File: src/rtl/pitch_tone_gen_if.sv
// pitch_tone_gen_if -- note command handshake for pitch_tone_gen.
//   cmd_valid : command present (driven by master)
//   cmd_ready : receiver can take a command this cycle (driven by slave)
//   cmd_on    : 1 = note on, 0 = note off
//   cmd_bin   : target tone as a 64-point FFT bin index
interface pitch_tone_gen_if;
  logic       cmd_valid;
  logic       cmd_ready;
  logic       cmd_on;
  logic [4:0] cmd_bin;

  modport master (
    output cmd_valid,
    output cmd_on,
    output cmd_bin,
    input  cmd_ready
  );

  modport slave (
    input  cmd_valid,
    input  cmd_on,
    input  cmd_bin,
    output cmd_ready
  );
endinterface

File: src/rtl/pitch_tone_gen.sv
// pitch_tone_gen -- enveloped triangle-wave tone generator.
// A clock divider produces one sample tick every CLK_DIV cycles. Note
// commands are captured into a one-entry pending register and applied on
// the next tick; an ATTACK/SUSTAIN/RELEASE envelope scales a triangle wave
// derived from a 16-bit phase accumulator.
// Ports:
//   clk          : system clock, rising edge
//   reset        : synchronous, active-high
//   cmd          : pitch_tone_gen_if.slave command handshake
//   sample       : 12-bit offset-binary audio sample (2048 = silence)
//   sample_valid : one-cycle strobe on the cycle after each tick
//   busy         : high whenever the voice is not IDLE
module pitch_tone_gen #(
  parameter int unsigned CLK_DIV  = 50000,
  parameter int unsigned ENV_STEP = 16
) (
  input  logic                    clk,
  input  logic                    reset,
  pitch_tone_gen_if.slave         cmd,
  output logic [11:0]             sample,
  output logic                    sample_valid,
  output logic                    busy
);

  localparam int unsigned DIV_W = (CLK_DIV > 1) ? $clog2(CLK_DIV) : 1;
  localparam logic [DIV_W-1:0] DIV_LAST = DIV_W'(CLK_DIV - 1);
  localparam logic [7:0] STEP8 = 8'(ENV_STEP);
  localparam logic [8:0] STEP9 = 9'(ENV_STEP);
  localparam logic [11:0] MID = 12'd2048;

  typedef enum logic [1:0] {
    IDLE,
    ATTACK,
    SUSTAIN,
    RELEASE
  } state_t;

  state_t           state, state_nx;
  logic [DIV_W-1:0] div_cnt;
  logic             tick;
  logic [15:0]      phase, phase_nx;
  logic [15:0]      inc, inc_nx;
  logic [7:0]       env, env_nx;
  logic             pend_valid;
  logic             pend_on;
  logic [4:0]       pend_bin;
  logic             accept;

  logic             note_on;
  logic             note_off;
  logic [15:0]      bin_inc;
  logic [8:0]       env_sum;
  logic [7:0]       env_up;
  logic [7:0]       env_dn;

  logic [11:0]        p;
  logic [11:0]        tri_w;
  logic signed [12:0] s;
  logic signed [21:0] s_ext;
  logic signed [21:0] env_ext;
  logic signed [21:0] prod;
  logic [11:0]        sample_nx;

  assign tick          = (div_cnt == DIV_LAST);
  assign cmd.cmd_ready = ~pend_valid;
  assign accept        = cmd.cmd_valid & ~pend_valid;
  assign busy          = (state != IDLE);

  // A note-on for bin 0 has no pitch, so it behaves as a note-off.
  assign note_on  = pend_valid & pend_on & (pend_bin != 5'd0);
  assign note_off = pend_valid & ~note_on;
  assign bin_inc  = {1'b0, pend_bin, 10'b0};

  assign env_sum = {1'b0, env} + STEP9;
  assign env_up  = env_sum[8] ? 8'hFF : env_sum[7:0];
  assign env_dn  = (env > STEP8) ? (env - STEP8) : '0;

  // Next voice state, evaluated every cycle but only committed on a tick.
  always_comb begin
    state_nx = state;
    phase_nx = phase;
    inc_nx   = inc;
    env_nx   = env;
    unique case (state)
      IDLE: begin
        phase_nx = '0;
        if (note_on) begin
          inc_nx   = bin_inc;
          env_nx   = STEP8;
          state_nx = ATTACK;
        end
      end
      ATTACK: begin
        phase_nx = phase + inc;
        if (note_off) begin
          env_nx   = env_dn;
          state_nx = RELEASE;
          if (env_dn == '0) begin
            state_nx = IDLE;
            phase_nx = '0;
          end
        end else begin
          if (note_on) inc_nx = bin_inc;
          env_nx = env_up;
          if (env_up == 8'hFF) state_nx = SUSTAIN;
        end
      end
      SUSTAIN: begin
        phase_nx = phase + inc;
        if (note_off) begin
          env_nx   = env_dn;
          state_nx = RELEASE;
          if (env_dn == '0) begin
            state_nx = IDLE;
            phase_nx = '0;
          end
        end else begin
          if (note_on) inc_nx = bin_inc;
          env_nx = 8'hFF;
        end
      end
      RELEASE: begin
        phase_nx = phase + inc;
        env_nx   = env_dn;
        if (note_on) begin
          // Retrigger from RELEASE: envelope continues from where it is.
          inc_nx   = bin_inc;
          state_nx = ATTACK;
        end else if (env_dn == '0) begin
          state_nx = IDLE;
          phase_nx = '0;
        end
      end
      default: begin
        state_nx = IDLE;
        phase_nx = '0;
      end
    endcase
  end

  // Triangle from the top 12 phase bits, centred to signed, scaled by env.
  // Taking prod >>> 8 on two's complement gives floor rounding.
  always_comb begin
    p       = phase_nx[15:4];
    tri_w   = p[11] ? ~{p[10:0], 1'b0} : {p[10:0], 1'b0};
    s       = $signed({1'b0, tri_w}) - 13'sd2048;
    s_ext   = {{9{s[12]}}, s};
    env_ext = {14'b0, env_nx};
    prod    = s_ext * env_ext;
    if (state_nx == IDLE) begin
      sample_nx = MID;
    end else begin
      sample_nx = 12'((prod >>> 8) + 22'sd2048);
    end
  end

  always_ff @(posedge clk) begin
    if (reset) begin
      div_cnt      <= '0;
      state        <= IDLE;
      phase        <= '0;
      inc          <= '0;
      env          <= '0;
      pend_valid   <= 1'b0;
      pend_on      <= 1'b0;
      pend_bin     <= '0;
      sample       <= MID;
      sample_valid <= 1'b0;
    end else begin
      div_cnt      <= tick ? '0 : div_cnt + 1'b1;
      sample_valid <= tick;
      if (tick) begin
        state      <= state_nx;
        phase      <= phase_nx;
        inc        <= inc_nx;
        env        <= env_nx;
        sample     <= sample_nx;
        pend_valid <= 1'b0;
      end
      // accept implies no pending entry, so it never collides with the
      // tick-time clear above; a same-cycle accept waits for the next tick.
      if (accept) begin
        pend_valid <= 1'b1;
        pend_on    <= cmd.cmd_on;
        pend_bin   <= cmd.cmd_bin;
      end
    end
  end

endmodule

File: src/flat_wrapper.sv
// flat-port wrapper written by rule: the top's interface ports become plain ports
module pitch_tone_gen_flat 
#(
  parameter int unsigned CLK_DIV  = 50000,
  parameter int unsigned ENV_STEP = 16
)
  (clk, reset, sample, sample_valid, busy, cmd_cmd_valid, cmd_cmd_on, cmd_cmd_bin, cmd_cmd_ready);
  pitch_tone_gen_if cmd_i ();
  input  logic clk;
  input  logic reset;
  output logic [11:0] sample;
  output logic sample_valid;
  output logic busy;
  input wire logic [$bits(cmd_i.cmd_valid)-1:0] cmd_cmd_valid;
  input wire logic [$bits(cmd_i.cmd_on)-1:0] cmd_cmd_on;
  input wire logic [$bits(cmd_i.cmd_bin)-1:0] cmd_cmd_bin;
  output wire logic [$bits(cmd_i.cmd_ready)-1:0] cmd_cmd_ready;
  assign cmd_i.cmd_valid = cmd_cmd_valid;
  assign cmd_i.cmd_on = cmd_cmd_on;
  assign cmd_i.cmd_bin = cmd_cmd_bin;
  assign cmd_cmd_ready = cmd_i.cmd_ready;
  pitch_tone_gen #(.CLK_DIV(CLK_DIV), .ENV_STEP(ENV_STEP)) u_core (.clk(clk), .reset(reset), .cmd(cmd_i), .sample(sample), .sample_valid(sample_valid), .busy(busy));
endmodule
File: config.mk
export PLATFORM = ihp-sg13g2
export DESIGN_NAME = pitch_tone_gen_flat
export DESIGN_NICKNAME = d
export VERILOG_FILES = /design/src/rtl/pitch_tone_gen_if.sv /design/src/rtl/pitch_tone_gen.sv /design/src/flat_wrapper.sv
export SDC_FILE = /design/constraint.sdc
export NUM_CORES = 1
export LEC_CHECK = 0
export BUFFER_PORTS_ARGS = -buffer_cell sg13g2_buf_2
export CELL_PAD_IN_SITES_DETAIL_PLACEMENT = 1
export CELL_PAD_IN_SITES_GLOBAL_PLACEMENT = 1
export CORE_UTILIZATION = 45
export DETAILED_ROUTE_END_ITERATION = 10
export GPL_TIMING_DRIVEN = 0
export HOLD_SLACK_MARGIN = 0.1
export MAX_ROUTING_LAYER = Metal4
export PLACE_DENSITY = 0.75
export SYNTH_ARGS = -nofsm -noshare
export SYNTH_HDL_FRONTEND = slang
export SYNTH_SLANG_ARGS = --single-unit
File: constraint.sdc
create_clock -name clk -period 3.95 [get_ports clk]
set_clock_uncertainty 0.05 [all_clocks]
set_input_delay 0.395 -clock clk [delete_from_list [all_inputs] [get_ports clk]]
set_output_delay 0.395 -clock clk [all_outputs]
set_load 0.005 [all_outputs]
=== After elaboration in Yosys (flattened, before gate mapping) ===
Index checks and enable logic that the tools add are counted.

* Output and inout bits: 15
* Register bits after elaboration: 78

* Muxes and demuxes: 25
* Multipliers: 1
* Equality and inequality tests: 6
* Bitwise logic cells: 7
* Reductions and logical operators: 10
* $add $sub $neg: 6
* Magnitude comparators: 1

{| class="wikitable"
|+ Operators by type and width
! cell !! number
|-
| $mux 16 || 5
|-
| $pmux 16 s3 || 1
|-
| $mux 8 || 5
|-
| $pmux 16 s2 || 1
|-
| $pmux 8 s4 || 1
|-
| $mux 12 || 2
|-
| $mul 13x9->20 || 1
|-
| $add 16x1->16 const B || 1
|-
| $add 16x16->16 || 1
|-
| $eq 16x16->1 const B || 1
|-
| $mux 2 || 7
|-
| $sub 12x12->13 const B || 1
|-
| $add 12x12->12 const B || 1
|-
| $not 12->12 || 1
|-
| $add 8x5->9 const B || 1
|-
| $eq 8x8->1 const B || 1
|-
| $gt 8x5->1 const B || 1
|-
| $logic_not 8->1 || 1
|-
| $pmux 2 s4 || 1
|-
| $sub 8x5->8 const B || 1
|-
| $reduce_or 2->1 || 3
|-
| $reduce_bool 5->1 || 1
|-
| $and 1x1->1 || 4
|-
| $eq 2x2->1 const B || 2
|-
| other kinds (7) || 11
|}

=== Depth between registers and ports, before layout ===
Gate-level depths: netlist (run 1).

* Word-level depth: 12
* Gate-level depth with buffers: 28

=== Worst setup path after synthesis (run 1) ===
No wires, ideal clock.

* Path kind: reg2reg
* From: reg u_core.inc[10]
* To: reg u_core.sample[9]
* Period minus slack after synthesis: 3,772 ps
* Path buffers: 4
* Stages on the path, launching flop included: 26
* Data required time: 3,774 ps
* Arrival time: 3,596 ps
* Setup slack: 178 ps
* Library setup time: 126 ps
* Cells stage by stage: dfrbpq_1 -> buf_8 -> a22oi_1 -> o21ai_1 -> nand3_1 -> a221oi_1 -> buf_8 -> buf_8 -> a21o_1 -> nand4_1 -> buf_2 -> xor2_1 -> xor2_1 -> xor2_1 -> or4_1 -> nand4_1 -> a221oi_1 -> or3_1 -> nand4_1 -> a221oi_1 -> o21ai_1 -> nor3_1 -> nor4_1 -> nor4_2 -> xnor2_1 -> o21ai_1

* Cells in the longest elaborated chain, start to end: 10

{| class="wikitable"
|+ RTL lines
! what !! line !! source
|-
| from (decl) || pitch_tone_gen.sv:42 || <nowiki>logic [15:0] inc, inc_nx;</nowiki>
|-
| from (signal assigned) || pitch_tone_gen.sv:175 || <nowiki>inc <= inc_nx;</nowiki>
|-
| $add 16x16->16 * || pitch_tone_gen.sv:94, pitch_tone_gen.sv:109, pitch_tone_gen.sv:123 ||
|-
| $mux 16 || pitch_tone_gen.sv:98, pitch_tone_gen.sv:113, pitch_tone_gen.sv:129 ||
|-
| $mux 16, on equally long branches || pitch_tone_gen.sv:110, pitch_tone_gen.sv:125 ||
|-
| $pmux 16 s3 * || pitch_tone_gen.sv:84 || <nowiki>unique case (state)</nowiki>
|-
| $not 12->12 || pitch_tone_gen.sv:145 || <nowiki>tri_w = p[11] ? ~{p[10:0], 1'b0} : {p[10:0], 1'b0};</nowiki>
|-
| $mux 12 * || pitch_tone_gen.sv:145 ||
|-
| $sub 12x12->13 * || pitch_tone_gen.sv:146 || <nowiki>s = $signed({1'b0, tri_w}) - 13'sd2048;</nowiki>
|-
| $mul 13x9->20 * || pitch_tone_gen.sv:149 || <nowiki>prod = s_ext * env_ext;</nowiki>
|-
| $add 12x12->12 * || pitch_tone_gen.sv:153 || <nowiki>sample_nx = 12'((prod >>> 8) + 22'sd2048);</nowiki>
|-
| $mux 12 * || pitch_tone_gen.sv:150 || <nowiki>if (state_nx == IDLE) begin</nowiki>
|-
| to (signal assigned) || pitch_tone_gen.sv:177 || <nowiki>sample <= sample_nx;</nowiki>
|-
| to (decl) || pitch_tone_gen.sv:20 || <nowiki>output logic [11:0] sample,</nowiki>
|}

Every way passes the cells marked *; elsewhere a longest branch is shown, timed or not.
A chain may end at the register's enable or synchronous reset.

=== Final worst setup path (run 1) ===
* From: reg u_core.phase[11]
* To: reg u_core.sample[10]

* Cells in the longest elaborated chain, start to end: 10

{| class="wikitable"
|+ RTL lines
! what !! line !! source
|-
| from (decl) || pitch_tone_gen.sv:41 || <nowiki>logic [15:0] phase, phase_nx;</nowiki>
|-
| from (signal assigned) || pitch_tone_gen.sv:174 || <nowiki>phase <= phase_nx;</nowiki>
|-
| $add 16x16->16 * || pitch_tone_gen.sv:94, pitch_tone_gen.sv:109, pitch_tone_gen.sv:123 ||
|-
| $mux 16 || pitch_tone_gen.sv:98, pitch_tone_gen.sv:113, pitch_tone_gen.sv:129 ||
|-
| $mux 16, on equally long branches || pitch_tone_gen.sv:110, pitch_tone_gen.sv:125 ||
|-
| $pmux 16 s3 * || pitch_tone_gen.sv:84 ||
|-
| $not 12->12 || pitch_tone_gen.sv:145 ||
|-
| $mux 12 * || pitch_tone_gen.sv:145 ||
|-
| $sub 12x12->13 * || pitch_tone_gen.sv:146 ||
|-
| $mul 13x9->20 * || pitch_tone_gen.sv:149 ||
|-
| $add 12x12->12 * || pitch_tone_gen.sv:153 ||
|-
| $mux 12 * || pitch_tone_gen.sv:150 ||
|}

Marked as above.

==> out/results.ini, run 1 <==
[setup_path]
rrSetupSlack_ns=-0.37
crit_top_cell=buf_1
crit_path_max_incr_delay_ns=0.23
path_max_fanout=8
reg2reg_depth=39
crit_start=u_core.phase[11]
slowest_stage=a221oi_1
start_kind=flop
endpoint=u_core.sample[10]
cp-end-kind=flop
criticalPathCategory=reg2reg
cp.required_ns=4.07
cp.arrival_ns=4.45
worstReg2RegStart=u_core.phase[11]
rr_endpoint=u_core.sample[10]

[timing]
min_period_ns=4.32
fanout_violations=1
timing.final.crit_share_pct=109
grt_setup_unrepaired=true
setup_viol=10
max_freq_ghz=0.231
maxSlewHeadroom_pct=84.9
setup_slack_ns=-0.372
worst_pin_slew_ns=0.378
slew_violations=0
finalHoldViolations=0
holdWs_ns=0.219

[final_layout]
synthToLayoutAreaGrowth_pct=28.5
multi_input_area_um2=11700
n_antenna_cell=0
stdcell_area_um2=20000
layout_commonest_cell=buf_1
nets=1705
nFillCells=2564
ff_latch_area_um2=3090
layout-drive-gt1-share_pct=13.5
mostFrequentLayoutCells=252 x buf_1, 158 x nand2_1, 133 x nor2_1, 133 x o21ai_1, 107 x xnor2_1

[clock_network]
clk_latency_ns=0.30
htree_levels=4
clock_sinks=63
path_clk_slew_ns=0.03
clockBufferDepth=2
cts_tree=done
holdBufCountCts=0
cts_root_buffer=buf_8
cts_buffers=17

[detailed_routing]
drtPass1Iterations=4
wire_per_inst_um=28.2
drt_iter0_drc=788
ant_nets=0
drc_errors=0
vias=10800
wl_mm=47.7
via_per_inst=6.38

[power]
power.share.sequential_pct=48.6
p_switching_mw=0.302
p_sw_share_pct=16.8
internal_power_mw=1.50
combPwrFrac_pct=3.4
p_leak_nw=771
clkPwrFrac_pct=48.0
ir_drop_mv=10.3
p_per_area_nw_per_um2=89.8

[synth]
synthMuxAreaShare_pct=1.05
synth_comb_area_leader=simple AND/OR/NAND/NOR gates
ys_seq_area_share_pct=19.8
avgSynthCellArea_um2=11.5
ys_warn_count=1
syn_inst=1351
yosys.area_share.simple_pct=35.3
synthFlopType=dfrbpq_1
synthXorXnorAreaFrac_pct=14.2
syn_area_um2=15600
ys_ff_latch=63
synth_compound_area_share_pct=21.8
synth_cell_type_count=32

[run]
maxCapViolations=0

[floorplanning]
dieArea_um2=48900
ios=24
core-area_um2=33700
rows=48
die_w_um=221
taps=0
die_h_um=221
initial_core_util_pct=46.3

[grt]
grt_pass1_vias=10500
grt_util_all_layers_pct=16.7
grt_pass1_wl_mm=69.5
grt_antenna_before_repair=0
overflow=0
grt_start_max_net_pins=17

[min_path]
min_path_type=in2reg

[place]
dp_hpwl_mm=33.5
io_buffers=22
gp_congestion=0.613
dpl_cell_area_um2=16700

[outcome]
status=finished, violations left
violations=max-fanout violations, negative setup slack

==> how the worst min path moves through the flow <==
| stage | start | depth (start not counted) | slack (ns) | end |
|---|---|---|---|---|
| 6_report | cmd_cmd_bin[1] | 3 | 0.22 | u_core.pend_bin[1] |
| 2_1_floorplan | u_core.phase[8] | 1 | 0.20 | u_core.phase[8] |
| 3_3_place_gp | u_core.phase[8] | 1 | 0.22 | u_core.phase[8] |
| 5_1_grt | cmd_cmd_on | 3 | 0.20 | u_core.pend_on |
| 3_5_place_dp | u_core.phase[8] | 1 | 0.22 | u_core.phase[8] |
| 4_1_cts | cmd_cmd_bin[3] | 3 | 0.19 | u_core.pend_bin[3] |
==> layer usage <==
layer / routed length [um] / GRT usage, % / up-vias
Metal1: - / - / 5331
Metal2: 24200 / 30.2 / 5013
Metal3: 19700 / 18.6 / 472
Metal4: 3860 / 0.925 / 0
Metal5: 0 / - / -
==> through the flow <==
| stage | TNS [ns] | util [%] | setup WS, ns | std cells | total power, mW |
|---|---|---|---|---|---|
| after floorplan | 0 | - | 0.178 | 1413 | 0.915 |
| final | -2.23 | 59.5 | -0.372 | 1695 | 1.80 |
| after detailed placement | -13.57 | 49.5 | -1.57 | 1495 | 0.934 |
| after global placement | -5.61 | 48.2 | -0.855 | 1435 | 0.929 |
| after global routing | -5.75 | 59.5 | -0.693 | 1695 | 1.85 |
| after CTS | -0.919 | 56.7 | -0.276 | 1629 | 1.81 |
==> cell families after synthesis <==
logic type,Yosys count
xor+xnor,153
buf+inv,154
simple gates,630
compound gates,341
other cells,1
flops,63
mux,9
==> final cells by class <==
type	instances	share of cell area [%]
Multi-Input combinational cell	1133	58.4
Sequential cell	63	15.4
Tie cell	63	2.28
Clock inverter	1	0.0272
Inverter	41	1.14
Clock buffer	17	3.74
Timing Repair Buffer	274	13.7
Buffer	103	5.31
==> worst max-delay path: cells and delay by family (launching register included) <==
family / cells / cell delay [ns]
buffers and inverters: 20 / 1.74
flip-flops: 1 / 0.21
AO/OA/AOI/OAI: 8 / 0.85
AND/OR/NAND/NOR: 9 / 1.10
XOR/XNOR: 2 / 0.25
==> power by group through the flow <==
| stage | clock network (mW) | logic [mW] | registers (mW) |
|---|---|---|---|
| after floorplan | 0 | 0.0347 | 0.881 |
| after global placement | 0 | 0.0478 | 0.882 |
| after detailed placement | 0 | 0.0520 | 0.882 |
| after CTS | 0.883 | 0.0571 | 0.874 |
| after global routing | 0.910 | 0.0693 | 0.874 |
| final | 0.864 | 0.0616 | 0.874 |
==> sequential cells by signal (all words and copies together) (netlist names) <==
register             cells
u_core.state             2
u_core.pend_valid        1
u_core.inc               5
u_core.sample_valid      1
u_core.sample           12
u_core.pend_on           1
u_core.div_cnt          16
u_core.env               8
u_core.pend_bin          5
u_core.phase            12
==> repair_timing <==
item / CTS / global route
setup buffers: 118 / 78
pin swaps: 86 / 41
endpoints found under the hold margin: 0 / 0
cloned: 0 / 0
resized for setup: 134 / 83
endpoints found under the setup margin: 12 / 12
==> cell usage after synthesis, types with 4 or more instances <==
master / instances / area, um2
dfrbpq_1: 63 / 3090
nor4_2: 4 / 87.1
buf_8: 6 / 142
xnor2_1: 107 / 1550
nor3_1: 35 / 318
a21oi_1: 116 / 1050
a21o_1: 36 / 457
and2_1: 31 / 281
a221oi_1: 21 / 305
o21ai_1: 133 / 1210
nor2b_1: 19 / 172
and4_1: 11 / 160
nand3b_1: 9 / 114
nand3_1: 63 / 572
nor4_1: 17 / 185
buf_1: 89 / 646
and3_1: 17 / 216
nand2b_1: 30 / 272
or3_1: 8 / 102
nand2_1: 172 / 1250
mux2_1: 9 / 163
a22oi_1: 34 / 369
or4_1: 6 / 87.1
nor2_1: 146 / 1060
inv_1: 41 / 223
xor2_1: 46 / 668
buf_2: 17 / 154
nand4_1: 36 / 392
or2_1: 26 / 236
Note: power is estimated with default switching activity, not from simulation.
==> run 2: changes to the inputs <==
- CORE_UTILIZATION: 45 -> 30
- GPL_ROUTABILITY_DRIVEN: not set -> 0
- PLACE_DENSITY: 0.75 -> 0.52
==> out/results.ini, run 2 (synthesized netlist as in run 1, its figures left out) <==
[clock_network]
cts_tree=done
holdBufCountCts=0
cts_buffers=17
clk_latency_ns=0.30
path_clk_slew_ns=0.03
clock_sinks=63
cts_root_buffer=buf_8
htree_levels=4
clockBufferDepth=2

[timing]
setup_viol=6
slew_violations=0
worst_pin_slew_ns=0.387
timing.final.crit_share_pct=108
fanout_violations=1
maxSlewHeadroom_pct=84.6
finalHoldViolations=0
min_period_ns=4.25
max_freq_ghz=0.235
setup_slack_ns=-0.304
tns_ns=-1.19
grt_setup_unrepaired=true

[detailed_routing]
vias=10500
drt_iter0_drc=651
ant_nets=0
route.metal4.wl_mm=2.48
via_per_inst=6.14
wl_mm=49.4
drtPass1Iterations=5
dr_wl_metal3_mm=21.5
drc_errors=0
wl_metal2_mm=25.5
wire_per_inst_um=29.0

[grt]
grt_pass1_wl_mm=73.6
grt_start_max_net_pins=17
grt_antenna_before_repair=0
grt_pass1_vias=10600
overflow=0
grt_util_all_layers_pct=12.7

[final_layout]
layout-drive-gt1-share_pct=13.8
regMostFlops=u_core.div_cnt
final_util_pct=39.4
fin_cells=1705
n_antenna_cell=0
synthToLayoutAreaGrowth_pct=28.2
largest_reg_flops=16
nets=1715
stdcell_area_um2=20000
mostFrequentLayoutCells=252 x buf_1, 161 x nand2_1, 134 x nor2_1, 133 x o21ai_1, 107 x xnor2_1
layout_commonest_cell=buf_1
largest_registers=u_core.div_cnt (16), u_core.phase (12), u_core.sample (12)

[power]
combPwrFrac_pct=3.5
power.share.sequential_pct=47.9
p_per_area_nw_per_um2=91.3
p_leak_nw=1860
p_sw_share_pct=17.9
ir_drop_mv=3.29
p_switching_mw=0.327
clkPwrFrac_pct=48.7
internal_power_mw=1.50
p_total_mw=1.83

[setup_path]
crit_buf_inv=17
cp.required_ns=4.07
start_kind=flop
rrSetupSlack_ns=-0.30
criticalPathCategory=reg2reg
reg2reg_depth=37
worstReg2RegStart=u_core.phase[10]
crit_path_max_incr_delay_ns=0.21
crit_top_cell=buf_16
path_max_fanout=8
cp_top_family=buffers and inverters
cp.arrival_ns=4.37
slowest_stage=a221oi_1
cp-end-kind=flop
rr_endpoint=u_core.sample[10]

[outcome]
status=finished, violations left
violations=max-fanout violations, negative setup slack

[floorplanning]
die_h_um=263
die_w_um=263
rows=59
taps=0
initial_core_util_pct=30.7
ios=24
core-area_um2=50700
dieArea_um2=69200

[place]
dp.cells=1495
io_buffers=22
dp_hpwl_mm=38.2
dpl_cell_area_um2=16700

[run]
maxCapViolations=0

[min_path]
hold_path_end=u_core.pend_bin[4]
min_path_type=in2reg
min_from=cmd_cmd_bin[4]
hold_path_depth=3

[run 2: routing by layer]
metal	vias up	part of all wire (%)	track usage [%]
Metal1	5341	-	-
Metal2	4825	52	22.5
Metal3	296	43	14.7
Metal4	0	5.0	0.399
Metal5	-	0	-
[run 2: area by class of cell]
cell class | count | area [um2]
plain buffers | 94 | 1010
clock buffers | 17 | 749
flip-flops and latches | 63 | 3090
clock inverters | 1 | 5.44
multi-input cells | 1133 | 11700
repair buffers | 293 | 2790
tie cells | 63 | 457
inverters | 41 | 229
fillers | 3865 | 30700
[run 2: worst max path at each step]
stage / to / cells after the start / from
final: u_core.sample[10] / 37 / u_core.phase[10]
after global routing: u_core.sample[10] / 37 / u_core.phase[10]
after CTS: u_core.sample[10] / 35 / u_core.inc[10]
after detailed placement: u_core.sample[9] / 30 / u_core.inc[10]
after global placement: u_core.sample[9] / 24 / u_core.pend_bin[4]
after floorplan: u_core.sample[9] / 25 / u_core.inc[10]
[run 2: worst min-delay path, stage by stage]
cell and delay, ns:
buf_2 0.06, nand2_1 0.03, a21oi_1 0.04
[run 2: stage by stage]
step           hold slack, ns  worst slack, ns
6_report                0.211           -0.304
5_1_grt                 0.147           -0.647
4_1_cts                 0.164           -0.278
3_5_place_dp            0.230            -1.73
3_3_place_gp            0.221            -1.22
2_1_floorplan           0.204            0.178
[run 2: repair_timing]
item / CTS / global route
pin swaps: 101 / 86
endpoints found under the setup margin: 12 / 12
resized for setup: 152 / 51
setup buffers: 142 / 73
hold endpoints to repair: 0 / 0
[run 2: power groups by stage]
stage               Combinational, mW  Clock [mW]  Sequential (mW)
finish                         0.0632       0.889            0.874
global route                   0.0715       0.954            0.874
CTS                            0.0614       0.922            0.873
detailed placement             0.0563           0            0.882
global placement               0.0523           0            0.882
floorplan                      0.0347           0            0.881
==> run 3: changes to the inputs <==
- GPL_ROUTABILITY_DRIVEN: 0 -> not set
- PLACE_DENSITY: 0.52 -> not set
- PLACE_DENSITY_LB_ADDON: not set -> 0.1
==> out/results.ini, run 3 (synthesized netlist as in run 1, its figures left out) <==
[outcome]
status=finished, violations left
violations=max-fanout violations, negative setup slack

[detailed_routing]
route.metal4.wl_mm=2.82
dr_wl_metal3_mm=20.6
wl_mm=49.3
wire_per_inst_um=28.9
drc_errors=0
drt_iter0_drc=674
wl_metal2_mm=25.9
via_per_inst=6.17
vias=10500
ant_nets=0
drtPass1Iterations=5

[power]
p_leak_nw=1850
p_switching_mw=0.306
p_per_area_nw_per_um2=90.6
internal_power_mw=1.50
combPwrFrac_pct=3.5
ir_drop_mv=5.24
power.share.sequential_pct=48.4
p_sw_share_pct=16.9
clkPwrFrac_pct=48.1

[floorplanning]
dieArea_um2=69200
core-area_um2=50700
ios=24
die_w_um=263
taps=0
die_h_um=263
initial_core_util_pct=30.7
rows=59

[clock_network]
clock_sinks=63
cts_tree=done
clockBufferDepth=2
holdBufCountCts=0
cts_root_buffer=buf_8
htree_levels=4
clk_latency_ns=0.30
path_clk_slew_ns=0.03
cts_buffers=17

[setup_path]
start_kind=flop
cp.arrival_ns=4.42
crit_top_cell=buf_1
slowest_stage=xor2_1
cp.required_ns=4.07
path_max_fanout=8
criticalPathCategory=reg2reg
cp-end-kind=flop
crit_path_max_incr_delay_ns=0.21

[final_layout]
synthToLayoutAreaGrowth_pct=27.8
layout-drive-gt1-share_pct=12.8
mostFrequentLayoutCells=268 x buf_1, 161 x nand2_1, 136 x nor2_1, 133 x o21ai_1, 107 x xnor2_1
layout_commonest_cell=buf_1
final_util_pct=39.3
largest_registers=u_core.div_cnt (16), u_core.phase (12), u_core.sample (12)
nets=1718
regMostFlops=u_core.div_cnt
n_antenna_cell=0
largest_reg_flops=16

[timing]
setup_viol=10
worst_pin_slew_ns=0.361
slew_violations=0
grt_setup_unrepaired=true
maxSlewHeadroom_pct=85.6
finalHoldViolations=0
max_freq_ghz=0.233
fanout_violations=1
timing.final.crit_share_pct=109
holdWs_ns=0.210
setup_slack_ns=-0.347
min_period_ns=4.30

[place]
io_buffers=22
gp_congestion=0.596
dp_hpwl_mm=37.3

[grt]
overflow=0
grt_pass1_wl_mm=74.6
grt_pass1_vias=10800
grt_start_max_net_pins=17
grt_util_all_layers_pct=12.8
grt_antenna_before_repair=0

[run]
maxCapViolations=0

[min_path]
min_path_type=in2reg

[run 3: changes by cell type in the layout (fill, tap and decap cells not counted), sizes merged]
cell	before	now
buf	404	407
[run 3: path summary, 6_finish.rpt]
path | from | endpoint | slack, ns | cells past startpoint
max | u_core.inc[11] | u_core.sample[4] | -0.35 | 40
min reg2reg | u_core.phase[8] | u_core.phase[8] | 0.22 | 1
min | cmd_cmd_bin[2] | u_core.pend_bin[2] | 0.21 | 3
max reg2reg | u_core.inc[11] | u_core.sample[4] | -0.35 | 40
[run 3: layout make-up]
cell class,count,area [um2]
Timing Repair Buffer,290,2710
Sequential cell,63,3090
Fill cell,3908,30800
Tie cell,63,457
Inverter,41,227
Multi-Input combinational cell,1133,11700
Clock buffer,17,749
Clock inverter,1,5.44
Buffer,100,1010
[run 3: what timing repair did]
| item | in CTS | in global routing |
|---|---|---|
| resized for setup | 161 | 27 |
| setup buffers | 154 | 55 |
| cloned | 0 | 0 |
| pin swaps | 119 | 59 |
| setup endpoints to repair | 12 | 12 |
[run 3: layer usage]
layer,share of wire (%),vias to the layer above,global-route usage (%)
Metal1,-,5350,-
Metal2,53,4883,23.3
Metal4,5.7,0,0.748
Metal5,0,-,-
Metal3,42,307,14.0
[run 3: power by group through the flow]
stage | sequential [mW] | clock [mW] | combinational (mW)
2_1_floorplan | 0.881 | 0 | 0.0347
5_1_grt | 0.874 | 0.925 | 0.0706
3_5_place_dp | 0.882 | 0 | 0.0554
6_report | 0.874 | 0.868 | 0.0623
4_1_cts | 0.874 | 0.893 | 0.0615
3_3_place_gp | 0.882 | 0 | 0.0512
[run 3: stage by stage]
step | instance area [um2] | instances | setup TNS, ns | total power, mW | worst slack (ns)
2_1_floorplan | 16000 | 1413 | 0 | 0.915 | 0.178
3_3_place_gp | 16200 | 1435 | -8.30 | 0.933 | -1.06
3_5_place_dp | 16700 | 1495 | -14.30 | 0.937 | -1.57
4_1_cts | 19400 | 1660 | -0.706 | 1.83 | -0.175
5_1_grt | 19900 | 1708 | -6.94 | 1.87 | -0.712
6_report | 19900 | 1708 | -2.40 | 1.80 | -0.347
[run 3: critical path, delay by kind of cell, from the launching register on]
kind | cells | cell delay, ns
AOI/OAI and AO/OA | 10 | 1.04
xor gates and xnor gates | 5 | 0.68
buffers and inverters | 23 | 1.92
DFF | 1 | 0.20
and+or+nand+nor | 2 | 0.27
